--- config.mk ---
export PLATFORM = asap7
export DESIGN_NAME = exu_result_arbiter
export DESIGN_NICKNAME = d
export VERILOG_FILES = /design/src/rtl/exu_result_arbiter_pkg.sv /design/src/rtl/exu_result_arbiter_result_fifo.sv /design/src/rtl/exu_result_arbiter.sv
export SDC_FILE = /design/constraint.sdc
export NUM_CORES = 1
export LEC_CHECK = 0
export ABC_AREA = 1
export BUFFER_PORTS_ARGS = -buffer_cell BUFx2_ASAP7_75t_R
export CAP_MARGIN = 40
export CORE_ASPECT_RATIO = 2
export CORE_MARGIN = 0.5
export CORE_UTILIZATION = 40
export CORNER = WC
export DETAILED_ROUTE_END_ITERATION = 16
export PLACE_DENSITY_LB_ADDON = 0.3
export SLEW_MARGIN = 0
export SYNTH_ARGS = -nofsm -noshare
export SYNTH_HDL_FRONTEND = slang
export SYNTH_HIERARCHICAL = 1
export SYNTH_MINIMUM_KEEP_SIZE = 0
export SYNTH_SLANG_ARGS = --single-unit
--- constraint.sdc ---
# times in ps, capacitances in fF
create_clock -name clk_i -period 830 [get_ports clk_i]
set_input_delay 124.5 -clock clk_i [delete_from_list [all_inputs] [get_ports clk_i]]
set_output_delay 124.5 -clock clk_i [all_outputs]
set_load 1 [all_outputs]
--- src/rtl/exu_result_arbiter_pkg.sv ---
// Shared types for the execution-stage writeback collector.
package exu_result_arbiter_pkg;

  localparam int unsigned NumFu = 4;

  typedef logic [$clog2(NumFu)-1:0] fu_id_t;

  typedef struct packed {
    logic [31:0] pc;
    logic [4:0]  rd;
    logic        rd_we;
  } instr_packet_t;

endpackage

--- src/rtl/exu_result_arbiter_result_fifo.sv ---
// Per-channel result FIFO: packet+result payload, occupancy count and synchronous clear.
module result_fifo #(
  parameter int unsigned WIDTH = 8,
  parameter int unsigned DEPTH = 4
) (
  input  logic                    clk,
  input  logic                    rst,
  input  logic                    clear,
  input  logic                    push,
  input  logic                    pop,
  input  logic [WIDTH-1:0]        wdata,
  output logic [WIDTH-1:0]        rdata,
  output logic [$clog2(DEPTH):0]  count,
  output logic                    full,
  output logic                    empty
);

  localparam int unsigned PtrW = $clog2(DEPTH);
  localparam logic [PtrW:0]   CntFull = (PtrW + 1)'(DEPTH);
  localparam logic [PtrW:0]   CntOne  = (PtrW + 1)'(1);
  localparam logic [PtrW-1:0] PtrOne  = PtrW'(1);

  logic [WIDTH-1:0] mem [DEPTH];
  logic [PtrW-1:0]  wr_ptr;
  logic [PtrW-1:0]  rd_ptr;
  logic             do_push;
  logic             do_pop;

  assign full    = (count == CntFull);
  assign empty   = (count == '0);
  assign do_push = push & ~full;
  assign do_pop  = pop & ~empty;
  assign rdata   = mem[rd_ptr];

  always_ff @(posedge clk) begin
    if (rst || clear) begin
      wr_ptr <= '0;
      rd_ptr <= '0;
      count  <= '0;
    end else begin
      if (do_push) wr_ptr <= wr_ptr + PtrOne;
      if (do_pop)  rd_ptr <= rd_ptr + PtrOne;
      // Simultaneous push and pop leaves the count unchanged.
      case ({do_push, do_pop})
        2'b10:   count <= count + CntOne;
        2'b01:   count <= count - CntOne;
        default: count <= count;
      endcase
    end
  end

  always_ff @(posedge clk) begin
    if (do_push) mem[wr_ptr] <= wdata;
  end

endmodule

--- src/rtl/exu_result_arbiter.sv ---
// Round-robin writeback collector over per-unit result FIFOs with grant lock and flush.
// Define RESULT_BYPASS_EN to let an empty channel's incoming result win in the same cycle.
module exu_result_arbiter
  import exu_result_arbiter_pkg::*;
#(
  parameter int unsigned XLEN       = 32,
  parameter int unsigned NUM_FU     = NumFu,
  parameter int unsigned FIFO_DEPTH = 4
) (
  input  logic                           clk_i,
  input  logic                           rst_i,
  input  logic                           flush_i,
  input  logic [NUM_FU-1:0]              fu_valid_i,
  input  logic [NUM_FU-1:0][XLEN-1:0]    fu_result_i,
  input  instr_packet_t [NUM_FU-1:0]     fu_packet_i,
  output logic [NUM_FU-1:0]              fu_ready_o,
  output logic                           wb_valid_o,
  output logic [XLEN-1:0]                wb_result_o,
  output instr_packet_t                  wb_packet_o,
  output logic [$clog2(NUM_FU)-1:0]      wb_fu_id_o,
  input  logic                           wb_ready_i,
  output logic [NUM_FU-1:0]              fifo_full_o
);

  localparam int unsigned IdW  = $clog2(NUM_FU);
  localparam int unsigned PayW = $bits(instr_packet_t) + XLEN;
  localparam int unsigned CntW = $clog2(FIFO_DEPTH) + 1;
  localparam logic [CntW-1:0] CntFull = CntW'(FIFO_DEPTH);

  logic [NUM_FU-1:0]           full;
  logic [NUM_FU-1:0]           empty;
  logic [NUM_FU-1:0]           push;
  logic [NUM_FU-1:0]           pop;
  logic [NUM_FU-1:0]           req;
  logic [NUM_FU-1:0][PayW-1:0] head;
  logic [NUM_FU-1:0][PayW-1:0] cand;
  logic [NUM_FU-1:0][CntW-1:0] count;
  logic [PayW-1:0]             payload;

  logic           lock_q;
  logic [IdW-1:0] lock_id_q;
  logic [IdW-1:0] rr_ptr_q;
  logic [IdW-1:0] winner;
  logic [IdW-1:0] sel;
  logic [IdW-1:0] next_ptr;
  logic           any_req;
  logic           handshake;

`ifdef RESULT_BYPASS_EN
  logic [NUM_FU-1:0] bypass;

  always_comb begin
    bypass = '0;
    for (int k = 0; k < NUM_FU; k++) begin
      bypass[k] = empty[k] & fu_valid_i[k] & ~lock_q & ~flush_i;
    end
  end
`endif

  always_comb begin
    req  = '0;
    cand = head;
    for (int k = 0; k < NUM_FU; k++) begin
`ifdef RESULT_BYPASS_EN
      req[k] = ~empty[k] | bypass[k];
      if (empty[k]) cand[k] = {fu_packet_i[k], fu_result_i[k]};
`else
      req[k] = ~empty[k];
`endif
    end
  end

  // Scan offsets high to low so the smallest offset from rr_ptr wins.
  always_comb begin
    winner  = rr_ptr_q;
    any_req = 1'b0;
    sel     = '0;
    if (lock_q) begin
      winner  = lock_id_q;
      any_req = 1'b1;
    end else begin
      for (int i = NUM_FU - 1; i >= 0; i--) begin
        sel = IdW'((32'(rr_ptr_q) + 32'(i)) % NUM_FU);
        if (req[sel]) begin
          winner  = sel;
          any_req = 1'b1;
        end
      end
    end
  end

  assign handshake = any_req & wb_ready_i;
  assign next_ptr  = (32'(winner) == NUM_FU - 1) ? '0 : winner + IdW'(1);
  assign payload   = any_req ? cand[winner] : '0;
  assign {wb_packet_o, wb_result_o} = payload;
  assign wb_valid_o  = any_req;
  assign wb_fu_id_o  = any_req ? winner : '0;
  assign fifo_full_o = full;

  always_comb begin
    push       = '0;
    pop        = '0;
    fu_ready_o = '0;
    for (int k = 0; k < NUM_FU; k++) begin
      fu_ready_o[k] = (count[k] != CntFull);
      pop[k]        = handshake & (winner == IdW'(k)) & ~empty[k];
      push[k]       = fu_valid_i[k] & fu_ready_o[k] & ~flush_i;
`ifdef RESULT_BYPASS_EN
      // A bypassed result accepted this cycle never enters its FIFO.
      if (bypass[k] && handshake && winner == IdW'(k)) push[k] = 1'b0;
`endif
    end
  end

  always_ff @(posedge clk_i) begin
    if (rst_i || flush_i) begin
      rr_ptr_q  <= '0;
      lock_q    <= 1'b0;
      lock_id_q <= '0;
    end else begin
      lock_q    <= any_req & ~wb_ready_i;
      lock_id_q <= winner;
      if (handshake) rr_ptr_q <= next_ptr;
    end
  end

  for (genvar k = 0; k < NUM_FU; k++) begin : g_fifo
    result_fifo #(
      .WIDTH(PayW),
      .DEPTH(FIFO_DEPTH)
    ) u_fifo (
      .clk  (clk_i),
      .rst  (rst_i),
      .clear(flush_i),
      .push (push[k]),
      .pop  (pop[k]),
      .wdata({fu_packet_i[k], fu_result_i[k]}),
      .rdata(head[k]),
      .count(count[k]),
      .full (full[k]),
      .empty(empty[k])
    );
  end

`ifdef ASSERTIONS
  no_push_while_full: assert property (@(posedge clk_i) disable iff (rst_i || flush_i)
    (fu_valid_i & ~fu_ready_o) == '0)
    else $error("result dropped: fu_valid_i asserted while channel full");
`endif

endmodule

==> results of run 1 <==
-- cell usage after synthesis --
library cell and count:
AND2x2 9, AND2x4 1, AND3x1 22, AND3x2 1, AND4x1 7, AO21x1 1897
AO21x2 208, AOI211x1 2, AOI21x1 375, AOI221x1 1, BUFx12f 2, BUFx2 349
BUFx3 94, BUFx4f 27, BUFx5 2, BUFx6f 38, DFFHQNx1 1161, INVx1 347
INVx2 4, INVx3 1, NAND2x1 464, NAND2x2 5, NAND3x1 2, NOR2x1 1011
NOR2x2 11, OA211x2 1, OA21x2 155, OA22x2 1, OAI21x1 170, OR2x2 3
OR3x1 12, XNOR2x2 5, XOR2x2 1
-- worst max-delay path: cells and delay by family, from the launching register on --
family	cells	cell delay (ps)
compound gates	6	160
buf+inv	4	169
flops	1	92
simple gates	5	140
-- cells by family after synthesis --
family                 count (synthesis)  synth area share, %
AND/OR/NAND/NOR                     1548                 17.0
flip-flops                          1161                 42.2
buffers and inverters                864                 7.30
AO/OA/AOI/OAI                       2810                 33.3
XOR/XNOR                               6                0.120
-- worst max-delay path by stage --
stage,end,from,slack (ps)
after global placement,wb_packet_o[15],g_fifo[3].u_fifo/count[1]$_SDFFE_PP0P_,50
after floorplan,g_fifo[2].u_fifo/count[1]$_SDFFE_PP0P_,g_fifo[3].u_fifo/count[0]$_SDFFE_PP0P_,94
after detailed placement,wb_packet_o[15],g_fifo[3].u_fifo/count[1]$_SDFFE_PP0P_,42
after global routing,wb_result_o[30],g_fifo[0].u_fifo/count[0]$_SDFFE_PP0P_,-21
final,wb_packet_o[2],g_fifo[0].u_fifo/count[0]$_SDFFE_PP0P_,3
after CTS,wb_packet_o[16],g_fifo[3].u_fifo/count[1]$_SDFFE_PP0P_,-3
-- registers in the layout, summed over array words and instances (netlist names), named ones only --
name                  flops
lock_q                    1
rr_ptr_q                  2
g_fifo.u_fifo/mem      1120
lock_id_q                 2
g_fifo.u_fifo/count      12
g_fifo.u_fifo/rd_ptr      8
g_fifo.u_fifo/wr_ptr      8
-- area by class of cell --
| cell class | instances | area share [%] |
|---|---|---|
| clock buffers | 90 | 3.44 |
| clock inverters | 20 | 0.363 |
| inverters | 352 | 1.84 |
| multi-input cells | 4364 | 47.0 |
| flip-flops and latches | 1161 | 39.3 |
| well taps | 586 | 1.98 |
| repair buffers | 567 | 6.05 |
| repair inverters | 1 | 0.0101 |
-- report_power, final --
part	internal, mW	leakage [nW]	switching [mW]
logic	0.443	6170	0.436
clock network	0.638	695	0.464
registers	1.58	3730	0.112
total	2.66	10600	1.01
-- routing by layer --
layer / track usage (%) / up-vias / wire length, µm
M7: 0 / - / 0
M5: 1.44 / 0 / 339
M4: 4.66 / 181 / 2280
M3: 22.4 / 2559 / 9740
M6: 0 / 0 / 0
M2: 27.1 / 29500 / 8240
M1: - / 21500 / -
-- what timing repair did --
action / CTS / global route
resized for setup: 82 / 65
endpoints found under the setup margin: 72 / 71
cloned: 12 / 4
pin swaps: 10 / 20
setup buffers: 19 / 10
==> results.json, run 1 <==
{
  "synthCells": 6389,
  "die_area_um2": 2100,
  "postRouteAntennaNets": 0,
  "path_cells": "NAND2x2 -> NOR2x2 -> NAND2x2 -> NAND2x2 -> NAND2x1 -> OAI21x1 -> BUFx3 -> AOI211x1 -> OAI21x1 -> BUFx6f -> BUFx10 -> AOI21x1 -> OAI21x1 -> AOI21x1 -> BUFx2",
  "first_pass_iters": 4,
  "cts.path.max_buffers": 3,
  "r2r_start": "g_fifo[0].u_fifo/count[2]$_SDFFE_PP0P_",
  "crit_required_ps": 706,
  "register_area_um2": 339,
  "hold_violations": 0,
  "setup_viol": 0,
  "path_max_fanout": 16,
  "overflow": 0,
  "clock_latency_ps": 138,
  "setup_ws_ps": 3.14,
  "fin_total_pwr_mw": 3.68,
  "core-area_um2": 2000,
  "die_y_um": 64.3,
  "wl_um": 20600,
  "cts-root-buf": "BUFx16f",
  "cap_violations": 0,
  "p_leak_nw": 10600,
  "dieWidth_um": 32.7,
  "drc_errors": 0,
  "avgSynthCellArea_um2": 0.126,
  "rows": 234,
  "finalCritPeriodShare_pct": 99.6,
  "end_kind": "output pin",
  "clock_sinks": 1161,
  "numPortBuffers": 368,
  "worstPathArrival_ps": 702,
  "seq_area_frac_synth_pct": 42.2,
  "gp_congestion": 0.573,
  "critPathLaunchType": "register",
  "rsz0062_at_grt": "true",
  "cp_slowest_cell": "DFFHQNx1",
  "clk_pin_slew_worst_paths_ps": 24,
  "grtUsageTotal_pct": 11.4,
  "drtIter0Drc": 1303,
  "hold_path.startpoint": "fu_result_i[91]",
  "worst_pin_slew_ps": 270,
  "fin_cells": 7141,
  "yosysWarnings": 36,
  "cts_tree": "built",
  "place_ws_ps": 42.3,
  "irDropWorstVdd_v": 0.00277,
  "max_slew_margin_pct": 15.7,
  "htree_levels": 2,
  "dp_hpwl_um": 14400,
  "syn_to_final_growth_pct": 7.54,
  "vias": 53700,
  "syn_area_um2": 802,
  "reg2reg_slack_ps": 89,
  "grt_max_degree": 104,
  "nets": 6794,
  "hold_buffers": 0,
  "hold_path_class": "in2reg",
  "whs_endpoint": "g_fifo[2].u_fifo/mem[3][27]$_DFFE_PP_",
  "placed_area_um2": 820,
  "synth_top_area_cell": "DFFHQNx1",
  "cts_buffers": 59,
  "synth_seq_cells": 1161,
  "path_class": "reg2out",
  "fill_cells": 10100,
  "yosysTopAreaCellShare_pct": 42.2,
  "synth.area.top_cells": "DFFHQNx1 42%, AO21x1 21%, NOR2x1 11%",
  "n_antenna_cell": 0,
  "slowest_delay_ps": 92,
  "grt_pass1_wl_um": 29500,
  "routedWlPerCell_um": 2.88,
  "fin_skew_ps": 18.4,
  "final_core_util_pct": 43.2,
  "drive_above_1_share_pct": 17.0,
  "power.density_nw_per_um2": 4270,
  "initial_utilization_pct": 40.2,
  "final_common_cell": "AO21x1",
  "hold_ws_ps": 23.5,
  "tns_ps": 0,
  "r2r_cells": 19,
  "multi_input_area_um2": 406,
  "hold_path_depth": 2,
  "maxSlewViolCount": 0,
  "status": "finished, final reports clean",
  "final_cell_mix": "1897 x AO21x1, 1152 x DFFHQNx1, 1007 x NOR2x1",
  "finalInstanceArea_um2": 863,
  "yosysUniqueCellTypes": 33,
  "grt_pass1_vias": 46800,
  "io_pins": 369,
  "max_freq_mhz": 1210,
  "syn_nets": 6677,
  "reg2reg_to": "g_fifo[2].u_fifo/count[1]$_SDFFE_PP0P_",
  "routed_via_density": 7.52,
  "place_inst": 6987,
  "period_minus_slack_ps": 827
}
Note: power is estimated with default switching activity, not from simulation.
==> run 2, diff against run 1 <==
- SYNTH_HIERARCHICAL: 1 -> default
- SYNTH_MINIMUM_KEEP_SIZE: 0 -> default
==> results.json, run 2 <==
{
  "cts.path.max_buffers": 3,
  "grt_pass1_wl_um": 29400,
  "setup_viol": 70,
  "cap_violations": 0,
  "seq_area_frac_synth_pct": 44.9,
  "n_antenna_cell": 0,
  "fin_skew_ps": 14.4,
  "cts_buffers": 58,
  "routedWlPerCell_um": 3.13,
  "core-area_um2": 1880,
  "tns_ps": -2918,
  "wl_um": 20500,
  "worstPathArrival_ps": 754,
  "initial_utilization_pct": 40.2,
  "synth_seq_cells": 1161,
  "clock_sinks": 1161,
  "drc_errors": 0,
  "worst_pin_slew_ps": 301,
  "syn_to_final_growth_pct": 7.70,
  "largest_reg_flops": 1120,
  "critPathLaunchType": "register",
  "yosysWarnings": 1,
  "drtIter0Drc": 1208,
  "yosysTopAreaCellShare_pct": 44.9,
  "synth_common_cells": "1969 x AO21x1, 1161 x DFFHQNx1, 611 x NOR2x1, 597 x NAND2x1, 571 x OA21x2",
  "grtUsageTotal_pct": 12.1,
  "postRouteAntennaNets": 0,
  "hold_ws_ps": 28.5,
  "yosysUniqueCellTypes": 29,
  "cts-root-buf": "BUFx16f",
  "max_freq_mhz": 1140,
  "hold_buffers": 0,
  "cts_tree": "built",
  "yosysMostFrequentCell": "AO21x1",
  "regMostFlops": "g_fifo.u_fifo.mem",
  "htree_levels": 2,
  "avgSynthCellArea_um2": 0.129,
  "final_cell_mix": "1969 x AO21x1, 1152 x DFFHQNx1, 611 x NOR2x1",
  "end_kind": "output pin",
  "first_pass_iters": 4,
  "p_leak_nw": 10400,
  "finalCritPeriodShare_pct": 106,
  "hold_violations": 0,
  "wl_m3_um": 10400,
  "clk_pin_slew_worst_paths_ps": 28,
  "synthFlopType": "DFFHQNx1",
  "maxSlewViolCount": 0,
  "grt_max_degree": 91,
  "max_slew_margin_pct": 6.05,
  "vias": 52100,
  "clock_latency_ps": 133,
  "dr_wl_m4_um": 2280,
  "numPortBuffers": 368,
  "power.density_nw_per_um2": 4230,
  "final_common_cell": "AO21x1",
  "ys_async_sr_fraction_pct": 0,
  "drive_above_1_share_pct": 24.2,
  "gp_congestion": 0.643,
  "rows": 227,
  "irDropWorstVdd_v": 0.00222,
  "wl_m2_um": 6800,
  "fill_cells": 8791,
  "dieWidth_um": 31.7,
  "period_minus_slack_ps": 879,
  "place_ws_ps": 29.5,
  "setup_ws_ps": -48.9,
  "overflow": 0,
  "placed_area_um2": 774,
  "synth.area.top_cells": "DFFHQNx1 45%, AO21x1 23%, OA21x2 7.7%",
  "synth_top_area_cell": "DFFHQNx1",
  "nets": 6238,
  "finalInstanceArea_um2": 812,
  "routed_via_density": 7.94,
  "path_class": "reg2out",
  "io_pins": 369,
  "syn_area_um2": 754,
  "final_core_util_pct": 43.3,
  "status": "finished with violations",
  "die_area_um2": 1980,
  "reg_top3": "g_fifo.u_fifo.mem: 1120 flops, g_fifo.u_fifo.count: 12 flops",
  "rsz0062_at_grt": "true",
  "path_max_fanout": 41,
  "violations": "setup timing",
  "hold_path_class": "in2reg",
  "die_y_um": 62.4,
  "crit_required_ps": 706,
  "dp_hpwl_um": 14400,
  "synthCells": 5854,
  "grt_pass1_vias": 46800,
  "syn_nets": 6142
}
run 2: cell type report:
type | instances | area, µm² | share of cell area [%]
Clock buffer | 92 | 29.9 | 3.69
Clock inverter | 11 | 1.49 | 0.183
Inverter | 63 | 3.25 | 0.400
Multi-Input combinational cell | 4147 | 377 | 46.4
Sequential cell | 1161 | 339 | 41.7
Tap cell | 568 | 16.6 | 2.04
Timing Repair Buffer | 519 | 45.5 | 5.61
run 2: cell families after synthesis:
| family | after synthesis | synth area share [%] |
|---|---|---|
| xor+xnor | 3 | 0.0657 |
| flops | 1161 | 44.9 |
| buf+inv | 546 | 5.17 |
| simple gates | 1481 | 17.4 |
| compound gates | 2663 | 32.5 |
run 2: power breakdown:
group	internal, mW	total [mW]	switching, mW
Clock	0.633	1.08	0.444
Sequential	1.57	1.68	0.109
Combinational	0.388	0.679	0.285
Total	2.59	3.44	0.838
run 2: path summary, 6_finish.rpt:
| kind | from | endpoint | slack (ps) | cells after the start |
|---|---|---|---|---|
| worst max register to register | g_fifo[0].u_fifo.count[0]$_SDFFE_PP0P_ | g_fifo[0].u_fifo.mem[3][23]$_DFFE_PP_ | 126 | 10 |
| worst max-delay path | rr_ptr_q[0]$_SDFFE_PP0P_ | wb_packet_o[7] | -49 | 14 |
| worst min register to register | g_fifo[1].u_fifo.rd_ptr[1]$_SDFFE_PP0P_ | register | 93 | 2 |
| worst min-delay path | fu_packet_i[125] | g_fifo[3].u_fifo.mem[0][43]$_DFFE_PP_ | 28 | 2 |
run 2: layer usage:
| metal | vias up | part of all wire, % | global-route usage [%] |
|---|---|---|---|
| M1 | 20000 | - | - |
| M2 | 28900 | 33 | 24.7 |
| M3 | 3006 | 51 | 25.9 |
| M4 | 266 | 11 | 4.33 |
| M5 | 8 | 4.9 | 3.90 |
| M6 | 6 | 0 | 0 |
| M7 | - | 0.18 | 0.175 |
run 2: repair_timing:
item / CTS / global route
cloned: 8 / 2
resized for setup: 114 / 22
setup buffers: 26 / 5
setup endpoints to repair: 72 / 72
pin swaps: 50 / 20
run 2: per-stage QoR:
| stage | cells | power (mW) |
|---|---|---|
| floorplan | 5854 | 2.23 |
| global placement | 6417 | 2.36 |
| detailed placement | 6417 | 2.37 |
| CTS | 6554 | 3.44 |
| global route | 6561 | 3.52 |
| finish | 6561 | 3.44 |
run 2: worst max-delay path, stage by stage (launching register included):
cell	delay [ps]
DFFHQNx2	127
XOR2x1	58
INVx1	27
AOI21x1	19
NOR2x1	26
INVx1	20
NOR2x1	27
OAI21x1	25
AOI21x1	31
NOR2x1	36
BUFx10	53
AO21x1	47
AO21x1	35
AOI21x1	33
BUFx3	39
==> run 3, diff against run 2 <==
- PLACE_DENSITY: default -> 0.63
- PLACE_DENSITY_LB_ADDON: 0.3 -> default
==> results.json, run 3 (synthesis gave the netlist of run 2 again) <==
{
  "status": "finished with violations",
  "violations": "slew limit, setup timing",
  "overflow": 0,
  "wl_um": 20400,
  "grtUsageTotal_pct": 12.0,
  "drive_above_1_share_pct": 24.0,
  "cp_slowest_cell": "DFFHQNx2",
  "cts.path.max_buffers": 3,
  "reg2reg_to": "g_fifo[2].u_fifo.count[0]$_SDFFE_PP0P_",
  "crit_required_ps": 706,
  "reg_top3": "g_fifo.u_fifo.mem: 1120 flops, g_fifo.u_fifo.count: 12 flops",
  "slowest_delay_ps": 126,
  "hold_path_depth": 2,
  "io_pins": 369,
  "finalInstanceArea_um2": 813,
  "crit_family": "compound AO/OA/AOI/OAI gates",
  "hold_path.startpoint": "fu_packet_i[29]",
  "gp_congestion": 0.613,
  "htree_levels": 2,
  "register_area_um2": 339,
  "first_pass_iters": 4,
  "final_cell_mix": "1969 x AO21x1, 1152 x DFFHQNx1, 611 x NOR2x1",
  "cts_buffers": 59,
  "maxSlewViolCount": 28,
  "drtIter0Drc": 1200,
  "clock_latency_ps": 134,
  "cts-root-buf": "BUFx16f",
  "vias": 51600,
  "rsz0062_at_grt": "true",
  "r2r_cells": 14,
  "power.density_nw_per_um2": 4340,
  "r2r_start": "rr_ptr_q[0]$_SDFFE_PP0P_",
  "whs_endpoint": "g_fifo[0].u_fifo.mem[2][61]$_DFFE_PP_",
  "setup_viol": 70,
  "die_area_um2": 1980,
  "period_minus_slack_ps": 867,
  "worst_pin_slew_ps": 332,
  "grt_pass1_vias": 46200,
  "grt_max_degree": 111,
  "die_y_um": 62.4,
  "fill_cells": 8852,
  "irDropWorstVdd_v": 0.00251,
  "finalCritPeriodShare_pct": 104,
  "rows": 227,
  "hold_path_class": "in2reg",
  "initial_utilization_pct": 40.2,
  "end_kind": "output pin",
  "grt_pass1_wl_um": 29100,
  "p_leak_nw": 10400,
  "routedWlPerCell_um": 3.11,
  "worstPathBufferInverterCount": 4,
  "numPortBuffers": 368,
  "syn_to_final_growth_pct": 7.82,
  "regMostFlops": "g_fifo.u_fifo.mem",
  "reg2reg_slack_ps": 147,
  "core-area_um2": 1880,
  "postRouteAntennaNets": 0,
  "fin_total_pwr_mw": 3.53,
  "path_cells": "XOR2x1 -> INVx1 -> AOI21x1 -> NOR2x1 -> INVx1 -> NOR2x1 -> OAI21x1 -> AOI21x1 -> NOR2x1 -> BUFx6f -> AO21x1 -> AO21x1 -> AOI21x1 -> BUFx2",
  "hold_ws_ps": 27.2,
  "worstPathArrival_ps": 743,
  "clock_sinks": 1161,
  "hold_violations": 0,
  "critPathLaunchType": "register",
  "cts_tree": "built",
  "drc_errors": 0,
  "dp_hpwl_um": 14400,
  "max_slew_margin_pct": -3.72,
  "clk_pin_slew_worst_paths_ps": 25,
  "largest_reg_flops": 1120,
  "fin_skew_ps": 16.0,
  "path_max_fanout": 36,
  "n_antenna_cell": 0,
  "path_class": "reg2out",
  "placed_area_um2": 774,
  "max_freq_mhz": 1150,
  "routed_via_density": 7.89,
  "final_core_util_pct": 43.3,
  "nets": 6219,
  "dieWidth_um": 31.7,
  "final_common_cell": "AO21x1",
  "cap_violations": 0,
  "setup_ws_ps": -37.3,
  "multi_input_area_um2": 377
}
run 3: cell types whose count changed in the layout (fill, tap and decap cells not counted), sizes merged:
cell,change
NOR2,+1
BUF,-13
CKINVDC,-1
run 3: through the flow:
stage | setup TNS (ps) | cells | setup WS, ps
after floorplan | 0 | 5854 | 172
after global placement | 0 | 6414 | 59.3
after detailed placement | 0 | 6414 | 42.3
after CTS | -1808 | 6546 | -34.3
after global routing | -4041 | 6548 | -65.7
final | -1852 | 6548 | -37.3
run 3: worst max path at each step:
stage / from / endpoint / slack [ps] / depth (start not counted)
after floorplan: g_fifo[2].u_fifo.count[0]$_SDFFE_PP0P_ / wb_packet_o[13] / 172 / 13
after global placement: rr_ptr_q[0]$_SDFFE_PP0P_ / wb_packet_o[1] / 59 / 14
after detailed placement: rr_ptr_q[0]$_SDFFE_PP0P_ / wb_result_o[21] / 42 / 11
after CTS: rr_ptr_q[0]$_SDFFE_PP0P_ / wb_packet_o[1] / -34 / 14
after global routing: rr_ptr_q[0]$_SDFFE_PP0P_ / wb_packet_o[31] / -66 / 14
final: rr_ptr_q[0]$_SDFFE_PP0P_ / wb_packet_o[11] / -37 / 14
run 3: layer usage:
metal | wire, µm | up-vias | part of all wire [%] | GRT usage (%)
M5 | 798 | 2 | 3.9 | 3.14
M6 | 0 | 0 | 0 | 0
M3 | 10600 | 2779 | 52 | 26.4
M1 | - | 19900 | - | -
M2 | 6740 | 28700 | 33 | 24.5
M4 | 2200 | 236 | 11 | 4.14
M7 | 0 | - | 0 | 0
run 3: what timing repair did:
action,4_1_cts,5_1_grt
pin swaps,11,17
endpoints found under the hold margin,0,0
setup endpoints to repair,72,72
hold buffers,0,0
setup buffers,18,2
gates cloned,4,0
gates resized for setup,61,20
run 3: cell type report:
cell class / instances / area share, %
Timing Repair Buffer: 498 / 5.19
Tap cell: 568 / 2.04
Clock buffer: 100 / 4.24
Sequential cell: 1161 / 41.7
Multi-Input combinational cell: 4148 / 46.3
Inverter: 63 / 0.400
Clock inverter: 10 / 0.129
run 3: report_power, final:
part	internal, mW	total, mW	switching [mW]
Clock	0.731	1.18	0.452
Sequential	1.57	1.68	0.109
Combinational	0.380	0.668	0.282
Total	2.68	3.53	0.842
